--- src/rtl/ifq_fetch_sched.sv ---
// rtl/ifq_fetch_sched.sv - IFQ fetch scheduler: line requests, beat pushes, credit count, branch redirect; optional IFQ_PERF_CNT_EN counters
module ifq_fetch_sched #(
    parameter int                ADDR_W   = 32,
    parameter int                DEPTH    = 16,
    parameter int                WORDS    = 4,
    parameter logic [ADDR_W-1:0] RESET_PC = '0
) (
    input  logic                     i_clk,
    input  logic                     i_rst_n,
    input  logic                     i_branch_valid,
    input  logic [ADDR_W-1:0]        i_branch_target,
    output logic                     o_cache_req,
    output logic [ADDR_W-1:0]        o_cache_addr,
    input  logic                     i_cache_gnt,
    input  logic                     i_dout_valid,
    output logic                     o_push_fifo,
    input  logic                     i_pop_fifo,
    output logic                     o_fifo_flush,
    output logic [$clog2(DEPTH):0]   o_occupancy,
    output logic                     o_fifo_full
`ifdef IFQ_PERF_CNT_EN
    ,
    output logic [31:0]              o_line_cnt,
    output logic [31:0]              o_flush_cnt
`endif
);

    localparam int LW     = $clog2(WORDS);
    localparam int OCC_W  = $clog2(DEPTH) + 1;
    localparam int LINE_B = LW + 2;
    localparam logic [ADDR_W-1:0] LINE_BYTES = ADDR_W'(WORDS * 4);
    localparam logic [ADDR_W-1:0] LINE_MASK  = ~(LINE_BYTES - ADDR_W'(1));

    typedef enum logic [1:0] {
        S_IDLE  = 2'd0,
        S_REQ   = 2'd1,
        S_FILL  = 2'd2,
        S_DRAIN = 2'd3
    } state_t;

    state_t            r_state, w_state_nxt;
    logic [ADDR_W-1:0] r_fetch_pc, w_fetch_pc_nxt;
    logic [LW-1:0]     r_skip, w_skip_nxt;
    logic [LW-1:0]     r_beat_idx, w_beat_idx_nxt;
    logic [OCC_W-1:0]  r_occ, w_occ_nxt;
    logic [OCC_W-1:0]  w_free_now, w_free_nxt;
    logic              r_redirect;
    logic              w_beat_last, w_pop_ok, w_push, w_space_nxt;

    // r_redirect holds cache_req low for the cycle after a branch so the new address is seen cleanly
    assign o_cache_req  = (r_state == S_REQ) && !r_redirect;
    assign o_cache_addr = o_cache_req ? r_fetch_pc : '0;
    assign o_fifo_flush = i_branch_valid;
    assign o_occupancy  = r_occ;
    assign o_fifo_full  = (r_occ == OCC_W'(DEPTH));

    assign w_beat_last = i_dout_valid && (r_beat_idx == LW'(WORDS - 1));
    assign w_pop_ok    = i_pop_fifo && (r_occ != '0);
    // Words ahead of the branch target in the first line are dropped; a redirecting beat is never pushed
    assign w_push      = (r_state == S_FILL) && i_dout_valid && (r_beat_idx >= r_skip) && !i_branch_valid;
    assign o_push_fifo = w_push;

    assign w_free_now  = OCC_W'(DEPTH) - r_occ;
    assign w_free_nxt  = OCC_W'(DEPTH) - w_occ_nxt;
    assign w_space_nxt = (w_free_nxt >= OCC_W'(WORDS));

    // Credit counter update: a branch empties the queue and overrides any same-cycle push/pop
    always_comb begin
        w_occ_nxt = r_occ;
        if (i_branch_valid) begin
            w_occ_nxt = '0;
        end else if (w_push && !w_pop_ok) begin
            w_occ_nxt = r_occ + OCC_W'(1);
        end else if (!w_push && w_pop_ok) begin
            w_occ_nxt = r_occ - OCC_W'(1);
        end
    end

    // Next-state logic: sequential fetch first, then branch redirect overrides
    always_comb begin
        w_state_nxt    = r_state;
        w_fetch_pc_nxt = r_fetch_pc;
        w_skip_nxt     = r_skip;
        w_beat_idx_nxt = r_beat_idx;

        case (r_state)
            S_IDLE: begin
                if (w_free_now >= OCC_W'(WORDS)) begin
                    w_state_nxt = S_REQ;
                end
            end
            S_REQ: begin
                if (o_cache_req && i_cache_gnt) begin
                    w_state_nxt    = S_FILL;
                    w_beat_idx_nxt = '0;
                end
            end
            S_FILL: begin
                if (i_dout_valid) begin
                    w_beat_idx_nxt = r_beat_idx + LW'(1);
                    if (w_beat_last) begin
                        w_fetch_pc_nxt = r_fetch_pc + LINE_BYTES;
                        w_skip_nxt     = '0;
                        w_state_nxt    = w_space_nxt ? S_REQ : S_IDLE;
                    end
                end
            end
            S_DRAIN: begin
                if (i_dout_valid) begin
                    w_beat_idx_nxt = r_beat_idx + LW'(1);
                    if (w_beat_last) begin
                        w_state_nxt = S_REQ;
                    end
                end
            end
            default: w_state_nxt = S_IDLE;
        endcase

        if (i_branch_valid) begin
            w_fetch_pc_nxt = i_branch_target & LINE_MASK;
            w_skip_nxt     = i_branch_target[LINE_B-1:2];
            case (r_state)
                S_REQ: begin
                    if (o_cache_req && i_cache_gnt) begin
                        w_state_nxt    = S_DRAIN;
                        w_beat_idx_nxt = '0;
                    end else begin
                        w_state_nxt = S_REQ;
                    end
                end
                S_FILL, S_DRAIN: w_state_nxt = w_beat_last ? S_REQ : S_DRAIN;
                default:         w_state_nxt = S_REQ;
            endcase
        end
    end

    // State and datapath registers
    always_ff @(posedge i_clk or negedge i_rst_n) begin
        if (!i_rst_n) begin
            r_state    <= S_IDLE;
            r_fetch_pc <= RESET_PC;
            r_skip     <= '0;
            r_beat_idx <= '0;
            r_occ      <= '0;
            r_redirect <= 1'b0;
        end else begin
            r_state    <= w_state_nxt;
            r_fetch_pc <= w_fetch_pc_nxt;
            r_skip     <= w_skip_nxt;
            r_beat_idx <= w_beat_idx_nxt;
            r_occ      <= w_occ_nxt;
            r_redirect <= i_branch_valid;
        end
    end

`ifdef IFQ_PERF_CNT_EN
    logic [31:0] r_line_cnt, r_flush_cnt;
    logic        w_line_done;

    assign w_line_done = (r_state == S_FILL) && w_beat_last;
    assign o_line_cnt  = r_line_cnt;
    assign o_flush_cnt = r_flush_cnt;

    // Free-running event counters, wrapping naturally at 2^32
    always_ff @(posedge i_clk or negedge i_rst_n) begin
        if (!i_rst_n) begin
            r_line_cnt  <= '0;
            r_flush_cnt <= '0;
        end else begin
            if (w_line_done) begin
                r_line_cnt <= r_line_cnt + 32'd1;
            end
            if (i_branch_valid) begin
                r_flush_cnt <= r_flush_cnt + 32'd1;
            end
        end
    end
`endif

endmodule

--- config.mk ---
export PLATFORM = ihp-sg13g2
export DESIGN_NAME = ifq_fetch_sched
export DESIGN_NICKNAME = d
export VERILOG_FILES = /design/src/rtl/ifq_fetch_sched.sv
export SDC_FILE = /design/constraint.sdc
export NUM_CORES = 1
export LEC_CHECK = 0
export BUFFER_PORTS_ARGS = -buffer_cell sg13g2_buf_2
export CAP_MARGIN = 20
export CORE_MARGIN = 24
export CORE_UTILIZATION = 48
export CTS_CLUSTER_SIZE = 6
export DETAILED_ROUTE_END_ITERATION = 10
export PLACE_DENSITY = 0.78
export SETUP_SLACK_MARGIN = 0.5
export SLEW_MARGIN = 20
export SYNTH_ARGS = -nofsm -noshare
export SYNTH_HDL_FRONTEND = slang
export SYNTH_SLANG_ARGS = --single-unit
--- constraint.sdc ---
create_clock -name i_clk -period 1.62 [get_ports i_clk]
set_clock_uncertainty 0.15 [all_clocks]
set_input_delay 0.162 -clock i_clk [delete_from_list [all_inputs] [get_ports i_clk]]
set_output_delay 0.162 -clock i_clk [all_outputs]
set_load 0.005 [all_outputs]
## After elaboration in Yosys (flattened, before gate mapping)

Cells that the tools add are included.

| storage, ports and cells | value |
|---|---|
| register bits after elaboration | 44 |
| word-level logic and storage cells | 77 |

| operators by class | value |
|---|---|
| muxes and demuxes | 30 |
| $lt $le $gt $ge | 3 |
| equal/unequal tests | 11 |
| reductions and logical operators | 21 |
| add/sub/neg operators | 6 |

Operator list:

| kind | count |
|---|---|
| 32-bit 2-to-1 mux | 5 |
| 2-bit 2-to-1 mux | 18 |
| 32-bit by 5-bit adder with 32-bit output (second input constant) | 1 |
| 5-bit 2-to-1 mux | 3 |
| 3-bit != test (second input constant) | 5 |
| 5-bit by 3-bit >= comparator with 1-bit output (second input constant) | 2 |
| 5-bit subtractor (first input constant) | 2 |
| 1-bit logical AND | 9 |
| 2-bit case mux with 2 select lines | 2 |
| 2-bit case mux with 4 select lines | 1 |
| 2-bit == test (second input constant) | 3 |
| 6-bit AND reduction | 1 |
| 2-bit nonzero test | 3 |
| 5-bit by 1-bit adder with 5-bit output (second input constant) | 1 |
| 5-bit == test (second input constant) | 1 |
| 5-bit nonzero test | 1 |
| 5-bit by 1-bit subtractor with 5-bit output (second input constant) | 1 |
| 1-bit zero test | 4 |
| 3-bit by 2-bit != test with 1-bit output (second input constant) | 1 |
| 3-bit AND reduction | 1 |
| 2-bit by 1-bit adder with 2-bit output (second input constant) | 1 |
| 2-bit by 1-bit == test with 1-bit output (second input constant) | 1 |
| 2-bit >= comparator | 1 |
| 2-bit zero test | 1 |
| 2 further kinds | 2 |

## Logic depth before layout (Yosys ltp)

Gate-level depths: netlist of the first run.

| depth | value |
|---|---|
| depth after elaboration | 16 |
| depth in mapped cells | 9 |
| gate-level depth less buffers | 8 |

## Least setup slack after synthesis of the first run

Ideal clock, no wire load.

| path | value |
|---|---|
| path kind | reg2reg |
| from | register r_state[1] |
| to | register r_state[0] |
| stages on the path, launching flop included | 10 |
| path slack | -64 ps |
| period minus slack after synthesis | 1684 ps |
| library setup time | 132 ps |
| arrival time | 1401 ps |
| path through | dfrbpq_1 nor2b_1 nand3b_1 or3_1 buf_1 inv_1 mux2_1 a221oi_1 and3_1 a221oi_1 |

| between the ends | value |
|---|---|
| longest elaborated chain between the ends | 16 |
| elaborated cells between the ends (all ways) | 31 |
| those cells by class | add/sub (1); order compare (1); eq/ne (9); mux (9); reduce/logical (11) |

RTL lines:

| item | line | text |
|---|---|---|
| start, declared | 41 | `state_t r_state, w_state_nxt;` |
| start signal, assigned | 147 | `r_state <= w_state_nxt;` |
| 2-bit == test (*) | 60 | `assign w_push = (r_state == S_FILL) && i_dout_valid && (r_beat_idx >= r_skip) && !i_branch_valid;` |
| 1-bit logical AND (*) (3 in a row) | 60 |  |
| via o_push_fifo | 16 | `output logic o_push_fifo,` |
| 1-bit zero test | 74 | `end else if (!w_push && w_pop_ok) begin` |
| 1-bit logical AND | 74 |  |
| 5-bit 2-to-1 mux | 74 |  |
| 5-bit 2-to-1 mux (*) | 72 | `end else if (w_push && !w_pop_ok) begin` |
| 5-bit 2-to-1 mux (*) | 70 | `if (i_branch_valid) begin` |
| 5-bit subtractor (*) | 64 | `assign w_free_nxt = OCC_W'(DEPTH) - w_occ_nxt;` |
| 5-bit by 3-bit >= comparator with 1-bit output (*) | 65 | `assign w_space_nxt = (w_free_nxt >= OCC_W'(WORDS));` |
| 1-bit 2-to-1 mux (*) | 104 | `w_state_nxt = w_space_nxt ? S_REQ : S_IDLE;` |
| 2-bit 2-to-1 mux (*) | 101 | `if (w_beat_last) begin` |
| 2-bit 2-to-1 mux (*) | 99 | `if (i_dout_valid) begin` |
| 2-bit case mux with 4 select lines (*) | 86 | `case (r_state)` |
| 2-bit 2-to-1 mux (*) | 119 | `if (i_branch_valid) begin` |

The timed path passes the listed nets; every way through them passes the cells marked *. The select of a mux whose other input is x is not followed.
A chain may end at the register's enable or synchronous reset.

## Final worst setup path of the first run

| path | value |
|---|---|
| from | register r_beat_idx[1] |
| to | register r_fetch_pc[23] |

| between the ends | value |
|---|---|
| longest elaborated chain between the ends | 4 |

RTL lines:

| item | line | text |
|---|---|---|
| start, declared | 44 | `logic [LW-1:0] r_beat_idx, w_beat_idx_nxt;` |
| start signal, assigned | 150 | `r_beat_idx <= w_beat_idx_nxt;` |
| 2-bit == test | 57 | `assign w_beat_last = i_dout_valid && (r_beat_idx == LW'(WORDS - 1));` |
| 1-bit logical AND | 57 |  |
| 2-bit nonzero test (no source line) | - |  |
| 3-bit AND reduction (no source line) | - |  |
| end signal, assigned | 148 | `r_fetch_pc <= w_fetch_pc_nxt;` |
| end, declared | 42 | `logic [ADDR_W-1:0] r_fetch_pc, w_fetch_pc_nxt;` |

Every way passes these cells.

==> impl_metrics.csv, run 1 <==
group,metric,value,unit
power,p_leak,0.1858,uW
critical_path,cp_slowest_stage_delay,0.20,ns
floorplanning,core-area,8666,um^2
critical_path,path_class,"reg2reg",
layout,multi_input_area,2344,um^2
critical_path,r2r-start,"r_beat_idx[1]",
placed_design,dpl.hpwl,7924,um
floorplanning,io_pins,79,
sta,finalWorstPathRequiredPeriod,1.671,ns
synth,synth_cells,295,
sta,fmax,598.5,MHz
sta,final-max-slew-violation-count,0,
critical_path,slowest_stage,"dfrbpq_2",
sta,setup_viol,7,
critical_path,critical_path.cell_chain,"nand3_1 > nor4_2 > buf_1 > nand4_1 > buf_2 > nor3_2 > buf_8 > nand3_1 > xnor2_1 > mux2_1",
layout,final_area,6668,um^2
power,p_per_area,402.9,nW/um^2
sta,relSlewSlack,91.15,%
floorplanning,initial_utilization,50.61,%
global_route,grt_usage,7.231,%
synth,synth_common_cells,"nand2_1, dfrbpq_1, o21ai_1, and2_1, xor2_1",
clock_tree,cts_root_buffer,"buf_4",
global_route,grt_remaining_overflow,0,
clock_tree,tritoncts,"done",
routing,viasPerCell,5.333,
synth,synth_most_common_cell,"nand2_1",
synth,ys_types,27,
critical_path,crit_top_cell,"nand3_1",
critical_path,crit_family,"simple AND/OR/NAND/NOR gates",
sta,final-hold-violation-count,0,
global_route,grt_pass1_vias,2559,
sta,fin_crit_sh,103.1,%
critical_path,crit_path_start_kind,"flip-flop",
routing,ant_nets,0,
worst_hold_path,hold_start,"i_dout_valid",
placed_design,portBuffers,72,
sta,tightest_slew,0.2220,ns
critical_path,cp-startpoint,"r_beat_idx[1]",
routing,drtIter0Drc,240,
clock_tree,htree_levels,3,
clock_tree,clkTransAtPathRegs,0.04,ns
critical_path,required,1.58,ns
layout,fin_nets,523,
synth,syn_area,4385,um^2
clock_tree,cts_buffers,9,
routing,dr.pass1.iters,4,
synth,synth_area_per_cell,14.87,um^2
floorplanning,num_rows,24,
routing,vias,2613,
clock_tree,max-clock-path-buffers,2,
layout,register_area,1972,um^2
routing,wl,11050,um
layout,fin_util,76.95,%
floorplanning,num_tap_cells,0,
layout,syn_to_final_growth,52.05,%
run_status,status,"finished, violations left",
sta,drv_fanout,0,
floorplanning,dieArea,20620,um^2
clock_tree,clock-sinks,40,
flow_run,cap_violations,0,
placed_design,placed_area,5293,um^2
global_route,grt_pass1_wl,16580,um
run_status,violations,"negative setup slack",
sta,grt_setup_unrepaired,"true",
synth,ys_ff_latch,40,
critical_path,end_kind,"flip-flop",
global_route,grt_max_degree,9,
power,irDropWorstVdd,5061,uV
floorplanning,die_h,143.6,um
synth,ys_seq_area_share,44.68,%
layout,antennaDiodeCount,0,
layout,fillCellCount,352,
placed_design,place_congestion,0.5321,
critical_path,cp.arrival,1.63,ns
layout,drive_gt1_share,28.98,%
routing,drc_errors,0,
critical_path,path_buf_inv,3,
routing,wl_per_cell,22.55,um
sta,setup_slack,-0.05080,ns
floorplanning,fp.dieW,143.6,um
worst_hold_path,holdCritPathClass,"in2reg",
synth,synth_top_area_share,44.68,%
synth,yosysTopAreaCell,"dfrbpq_1",
clock_tree,insertion_delay,0.23,ns
synth,yosys_warnings,1,
global_route,antenna_found_initial,0,
synth,synth_ff_type,"dfrbpq_1",
critical_path,cp_max_fo,6,
synth,synth.area.top_cells,"dfrbpq_1, nand2_1, o21ai_1",
## layout by cell type, fill, tap and decap left out, types with 2 or more instances in the layout
| master | netlist | layout |
|---|---|---|
| a21oi_2 | 0 | 3 |
| buf_1 | 17 | 71 |
| nor2_1 | 15 | 11 |
| dlygate4sd3_1 | 0 | 32 |
| nand2_1 | 47 | 39 |
| buf_16 | 0 | 2 |
| buf_8 | 0 | 9 |
| xor2_1 | 19 | 19 |
| o21ai_1 | 36 | 36 |
| nand4_1 | 5 | 5 |
| nand3b_1 | 4 | 4 |
| and3_1 | 6 | 6 |
| nor3_1 | 7 | 4 |
| mux2_1 | 3 | 3 |
| nand2_2 | 0 | 8 |
| a21oi_1 | 7 | 4 |
| dfrbpq_1 | 40 | 33 |
| nor2b_2 | 0 | 2 |
| nor2_2 | 1 | 5 |
| inv_1 | 10 | 7 |
| and2_1 | 33 | 32 |
| nor4_2 | 1 | 2 |
| buf_4 | 0 | 9 |
| xnor2_1 | 13 | 13 |
| tielo | 1 | 4 |
| a221oi_1 | 3 | 3 |
| buf_2 | 0 | 86 |
| nor3_2 | 1 | 4 |
| nand3_1 | 14 | 14 |
| nor2b_1 | 6 | 4 |
| inv_2 | 0 | 2 |
| dfrbpq_2 | 0 | 7 |
## cells by family after synthesis
kind of cell | after synthesis | synth area share, %
AO/OA/AOI/OAI | 47 | 10.14
XOR/XNOR | 32 | 10.59
buffers and inverters | 27 | 4.055
flip-flops | 40 | 44.68
multiplexers | 3 | 1.241
other | 1 | 0.1655
AND/OR/NAND/NOR | 145 | 29.13
## power by group
part	internal, uW	switching (uW)
Clock	252	222
Sequential	1470	66.2
Combinational	386	295
## layer usage
metal | routed length, um | vias to the layer above | global-route usage (%)
Metal1 | - | 1394 | -
Metal2 | 6297 | 1156 | 19.48
Metal3 | 4450 | 63 | 10.52
Metal4 | 300 | 0 | 0
Metal5 | 0 | - | 0
## state kept, by name, summed over array words and instances, names as in the netlist
signal       count
r_fetch_pc      28
r_skip           2
o_occupancy      5
r_beat_idx       2
r_state          2
r_redirect       1
## what timing repair did
item	4_1_cts	5_1_grt
resized for setup	36	19
setup buffers	33	15
endpoints found under the hold margin	30	4
pin swaps	20	17
hold buffers	30	2
setup endpoints to repair	64	64
## worst min-delay path, stage by stage
cell and delay, ns:
buf_2 0.07, buf_1 0.09, nand3_1 0.05, o21ai_1 0.05
## cell type report
class | count | area share (%)
Clock buffer | 16 | 2.721
Inverter | 10 | 1.061
Timing Repair Buffer | 193 | 31.05
Multi-Input combinational cell | 227 | 35.16
Sequential cell | 40 | 29.58
Tie cell | 4 | 0.4354
## worst paths after layout
| check | end | slack [ns] | cells after the start |
|---|---|---|---|
| max in group asynchronous | r_fetch_pc[16] | 0.86 | 2 |
| worst min register to register | r_state[1] | 0.14 | 1 |
| worst max-delay path | r_fetch_pc[23] | -0.05 | 10 |
| worst max register to register | r_fetch_pc[23] | -0.05 | 10 |
| min in group asynchronous | r_skip[0] | 0.16 | 2 |
| worst min-delay path | r_beat_idx[1] | 0.08 | 4 |
## stage by stage
step	instances	worst slack, ns	setup TNS, ns	power, uW	hold WS [ns]
after floorplan	298	0.01810	0	1799	0.04423
after global placement	394	0.02013	0	1971	0.1337
after detailed placement	394	-0.03521	-0.06296	1989	0.1359
after CTS	473	0.02539	0	2614	0.01506
after global routing	490	-0.1413	-1.521	2813	0.06208
final	490	-0.05080	-0.1503	2687	0.08364
No activity file was read; power rests on OpenSTA's default activity.
==> run 2: changes to the inputs <==
--- a/config.mk
+++ b/config.mk
@@ -12,6 +12,7 @@
 export CTS_CLUSTER_SIZE = 6
 export DETAILED_ROUTE_END_ITERATION = 10
 export PLACE_DENSITY = 0.78
+export REMOVE_ABC_BUFFERS = 1
 export SETUP_SLACK_MARGIN = 0.5
 export SLEW_MARGIN = 20
 export SYNTH_ARGS = -nofsm -noshare
==> run 2 against run 1 <==
Count of clock-buffer cells in the layout is 7 lower. Largest cell class unchanged. Combinational power is 1% higher. First-iteration DRC count is 7.9% lower. The flow now finishes without violations. Sequential power hardly changed. Critical endpoint unchanged. Via count is 0.31% higher. Clock power is 11% lower. Register-to-register slack better by 0.10 ns.
==> impl_metrics.csv, run 2 (synthesized netlist as in run 1, its figures left out) <==
group,metric,value,unit
run_status,status,"finished clean",
placed_design,place_congestion,0.4877,
power,irDropWorstVdd,4312,uV
layout,regMostFlops,"r_fetch_pc",
routing,vias,2621,
layout,stdcell_count,477,
layout,final_cell_mix,"buf_2, buf_1, nand2_1, o21ai_1, dfrbpq_1",
power,p_leak,0.1887,uW
critical_path,crit_path_start_kind,"flip-flop",
critical_path,end_kind,"flip-flop",
clock_tree,insertion_delay,0.22,ns
global_route,grt_remaining_overflow,0,
clock_tree,cts_buffers,9,
sta,finalWorstPathRequiredPeriod,1.566,ns
placed_design,portBuffers,72,
placed_design,dpl.hpwl,7895,um
flow_run,cap_violations,0,
floorplanning,io_pins,79,
layout,largest_register_ffs,28,
sta,final-hold-violation-count,0,
critical_path,path_class,"reg2reg",
routing,wl_per_cell,23.77,um
sta,tightest_slew,0.2350,ns
routing,dr.pass1.iters,4,
global_route,grt_pass1_vias,2521,
layout,fillCellCount,350,
sta,fmax,638.6,MHz
layout,final_area,6632,um^2
layout,antennaDiodeCount,0,
floorplanning,core-area,8666,um^2
floorplanning,num_tap_cells,0,
sta,fin_crit_sh,96.66,%
clock_tree,clock-sinks,40,
global_route,antenna_found_initial,0,
routing,wl,11340,um
routing,viasPerCell,5.495,
routing,drtIter0Drc,221,
floorplanning,num_rows,24,
global_route,grt_pass1_wl,16890,um
sta,grt_setup_unrepaired,"true",
sta,setup_viol,0,
routing,ant_nets,0,
clock_tree,cts_root_buffer,"buf_4",
placed_design,placed_area,5334,um^2
layout,fin_nets,517,
sta,drv_fanout,0,
layout,drive_gt1_share,31.24,%
floorplanning,die_h,143.6,um
clock_tree,clkTransAtPathRegs,0.04,ns
critical_path,required,1.58,ns
routing,drc_errors,0,
clock_tree,htree_levels,3,
clock_tree,tritoncts,"done",
critical_path,cp.arrival,1.52,ns
sta,relSlewSlack,90.63,%
power,p_total,2636,uW
sta,setup_tns,0,ns
worst_hold_path,holdCritPathClass,"in2reg",
global_route,grt_usage,7.346,%
layout,syn_to_final_growth,51.22,%
global_route,grt_max_degree,9,
placed_design,placed_cells,405,
layout,final_common_cell,"buf_2",
critical_path,cp_max_fo,6,
power,p_per_area,397.4,nW/um^2
floorplanning,initial_utilization,50.61,%
clock_tree,max-clock-path-buffers,2,
floorplanning,dieArea,20620,um^2
sta,final-max-slew-violation-count,0,
floorplanning,fp.dieW,143.6,um
[run 2: cell count changes in the layout (fill, tap and decap cells not counted), sizes merged]
cell | before | now
buf | 177 | 166
dlygate4sd3 | 32 | 30
[run 2: repair_timing]
item | CTS | global route
hold buffers | 30 | 0
endpoints found under the hold margin | 30 | 0
pin swaps | 25 | 20
resized for setup | 46 | 30
setup buffers | 21 | 12
endpoints found under the setup margin | 63 | 64
[run 2: cell type report]
cell class / instances / area (um^2) / share of cell area, %
clock buffer: 9 / 130.6 / 1.970
inverter: 10 / 70.76 / 1.067
multi-input combinational: 227 / 2357 / 35.54
sequential: 40 / 1969 / 29.69
tie: 4 / 29.03 / 0.4378
timing repair buffer: 187 / 2076 / 31.30
[run 2: worst max-delay path: stages, from the launching register on]
cell      delay [ns]
dfrbpq_2        0.19
nand3b_1        0.15
nor4_2          0.17
nand4_1         0.16
buf_4           0.12
nor3_2          0.09
buf_8           0.11
nand3_1         0.09
xnor2_1         0.12
mux2_1          0.11
[run 2: power breakdown]
part           total [uW]  switching (uW)  internal, uW
registers            1530            62.2          1460
logic                 688             304           384
clock network         421             217           204
[run 2: through the flow]
step	hold WS, ns	setup WS, ns	utilization [%]
2_1_floorplan	0.04423	-0.06028	-
3_3_place_gp	0.1348	-0.01437	61.56
3_5_place_dp	0.1397	-0.03235	61.56
4_1_cts	0.03565	0.08756	74.06
5_1_grt	-0.007044	-0.07844	76.53
6_report	0.004519	0.05413	76.53
[run 2: worst paths after layout]
path	slack, ns	from	end	cells after the start
worst min-delay path	0.005	i_cache_gnt	r_state[1]	3
worst max register to register	0.05	r_state[0]	r_fetch_pc[23]	9
max in group asynchronous	0.83	i_rst_n	r_fetch_pc[14]	3
worst max-delay path	0.05	r_state[0]	r_fetch_pc[23]	9
worst min register to register	0.15	r_skip[0]	r_skip[0]	2
min in group asynchronous	0.05	i_rst_n	r_fetch_pc[30]	1
[run 2: layer usage]
| metal | vias up | wire length, um | global-route usage [%] |
|---|---|---|---|
| Metal3 | 72 | 4228 | 9.593 |
| Metal5 | - | 0 | 0 |
| Metal2 | 1171 | 6735 | 21.22 |
| Metal1 | 1378 | - | - |
| Metal4 | 0 | 373 | 0 |
==> run 3: changes to the inputs <==
--- a/config.mk
+++ b/config.mk
@@ -12,6 +12,7 @@
 export CTS_CLUSTER_SIZE = 6
 export DETAILED_ROUTE_END_ITERATION = 10
 export PLACE_DENSITY = 0.78
+export RECOVER_POWER = 100
 export REMOVE_ABC_BUFFERS = 1
 export SETUP_SLACK_MARGIN = 0.5
 export SLEW_MARGIN = 20
==> run 3 against run 2 <==
Critical path depth unchanged. Largest cell class unchanged. Highest routed layer unchanged. Largest power group unchanged. Final cell count unchanged. Critical path type unchanged. First-iteration DRC count increased by 17%. Sequential cell count unchanged.
==> impl_metrics.csv, run 3 (synthesized netlist as in run 1, its figures left out) <==
group,metric,value,unit
sta,final-hold-violation-count,0,
placed_design,placed_area,5334,um^2
routing,dr.pass1.iters,4,
placed_design,dpl.hpwl,7895,um
floorplanning,dieArea,20620,um^2
placed_design,place_ws,-0.03235,ns
critical_path,crit_path_start_kind,"flip-flop",
sta,finalWorstPathRequiredPeriod,1.565,ns
layout,drive_gt1_share,28.51,%
critical_path,end_kind,"flip-flop",
routing,drtIter0Drc,258,
critical_path,required,1.58,ns
flow_run,cap_violations,0,
layout,largest_register_ffs,28,
sta,fmax,639.0,MHz
layout,regMostFlops,"r_fetch_pc",
power,p_sw,581.0,uW
sta,setup_viol,0,
layout,final_cell_mix,"buf_2, buf_1, nand2_1, o21ai_1, dfrbpq_1",
power,power.clock.fraction,16.1,%
critical_path,critical_path.cell_chain,"nand3b_1 > nor4_2 > nand4_1 > buf_4 > nor3_2 > buf_8 > nand3_1 > xnor2_1 > mux2_1",
routing,viasPerCell,5.457,
layout,fin_nets,517,
floorplanning,io_pins,79,
clock_tree,clock-sinks,40,
critical_path,cp.arrival,1.52,ns
critical_path,crit_family,"simple AND/OR/NAND/NOR gates",
run_status,status,"finished clean",
power,p_leak,0.1883,uW
sta,drv_fanout,0,
clock_tree,insertion_delay,0.22,ns
global_route,grt_usage,7.346,%
clock_tree,max-clock-path-buffers,2,
global_route,grt_pass1_wl,16890,um
layout,antennaDiodeCount,0,
routing,ant_nets,0,
layout,syn_to_final_growth,50.39,%
critical_path,cp_max_fo,6,
critical_path,slowest_stage,"dfrbpq_2",
power,p_per_area,397.9,nW/um^2
worst_hold_path,holdCritPathClass,"in2reg",
layout,final_common_cell,"buf_2",
clock_tree,htree_levels,3,
global_route,antenna_found_initial,0,
clock_tree,cts_buffers,9,
critical_path,path_buf_inv,2,
power,seq_power_share,58.2,%
placed_design,placed_cells,405,
global_route,grt_pass1_vias,2521,
placed_design,place_congestion,0.4877,
clock_tree,clkTransAtPathRegs,0.04,ns
routing,vias,2603,
sta,relSlewSlack,90.67,%
sta,fin_crit_sh,96.60,%
sta,setup_slack,0.05507,ns
clock_tree,cts_root_buffer,"buf_4",
routing,wl,11330,um
floorplanning,core-area,8666,um^2
critical_path,cp_slowest_stage_delay,0.20,ns
sta,final-max-slew-violation-count,0,
power,internal-power,2043,uW
global_route,grt_remaining_overflow,0,
clock_tree,tritoncts,"done",
routing,drc_errors,0,
sta,tightest_slew,0.2340,ns
floorplanning,num_tap_cells,0,
sta,grt_setup_unrepaired,"true",
floorplanning,fp.dieW,143.6,um
layout,final_area,6595,um^2
global_route,grt_max_degree,9,
floorplanning,die_h,143.6,um
floorplanning,initial_utilization,50.61,%
placed_design,portBuffers,72,
power,irDropWorstVdd,4309,uV
layout,stdcell_count,477,
critical_path,path_class,"reg2reg",
power,power_switching_share,22.14,%
routing,wl_per_cell,23.76,um
power,comb_power_share,25.8,%
floorplanning,num_rows,24,
## run 3: path summary, 6_finish.rpt
| kind | depth (start not counted) | from | slack, ns | end |
|---|---|---|---|---|
| worst min-delay path | 4 | i_cache_gnt | 0.06 | r_beat_idx[0] |
| worst min register to register | 2 | r_skip[0] | 0.15 | r_skip[0] |
| max in group asynchronous | 3 | i_rst_n | 0.70 | r_fetch_pc[14] |
| worst max register to register | 9 | r_state[1] | 0.06 | r_fetch_pc[23] |
| min in group asynchronous | 1 | i_rst_n | 0.13 | r_fetch_pc[30] |
| worst max-delay path | 9 | r_state[1] | 0.06 | r_fetch_pc[23] |
## run 3: power groups by stage
| stage | Clock (uW) | Combinational (uW) | Sequential (uW) |
|---|---|---|---|
| 2_1_floorplan | 0 | 226 | 1540 |
| 4_1_cts | 429 | 641 | 1520 |
| 6_report | 422 | 676 | 1530 |
| 5_1_grt | 459 | 734 | 1540 |
| 3_5_place_dp | 0 | 465 | 1530 |
| 3_3_place_gp | 0 | 450 | 1520 |
## run 3: area by class of cell
class	instances	area, um^2
Multi-Input combinational cell	227	2344
Timing Repair Buffer	187	2052
Fill cell	362	2070
Sequential cell	40	1969
Clock buffer	9	130.6
Tie cell	4	29.03
Inverter	10	70.76
## run 3: through the flow
| stage | power (uW) | hold slack [ns] | utilization, % | TNS (ns) |
|---|---|---|---|---|
| detailed placement | 1994 | 0.1397 | 61.56 | -0.07677 |
| global placement | 1974 | 0.1348 | 61.56 | -0.01437 |
| floorplan | 1762 | 0.04423 | - | -0.1806 |
| finish | 2624 | 0.05520 | 76.11 | 0 |
| CTS | 2586 | 0.03565 | 74.06 | 0 |
| global route | 2731 | 0.04004 | 76.11 | -0.4511 |
## run 3: worst min-delay path, delay by kind of cell
kind,cells,cell delay (ns)
buf+inv,1,0.06
simple gates,2,0.12
compound gates,1,0.04
## run 3: timing repair
item / in CTS / in global routing
pin swaps: 25 / 20
endpoints found under the hold margin: 30 / 0
setup buffers: 21 / 12
hold buffers: 30 / 0
endpoints found under the setup margin: 63 / 64
resized for setup: 46 / 30
## run 3: layer usage
| layer | routed length (um) | part of all wire, % | track usage [%] |
|---|---|---|---|
| Metal2 | 6625 | 58 | 21.22 |
| Metal3 | 4170 | 37 | 9.593 |
| Metal4 | 538 | 4.7 | 0 |
| Metal5 | 0 | 0 | 0 |
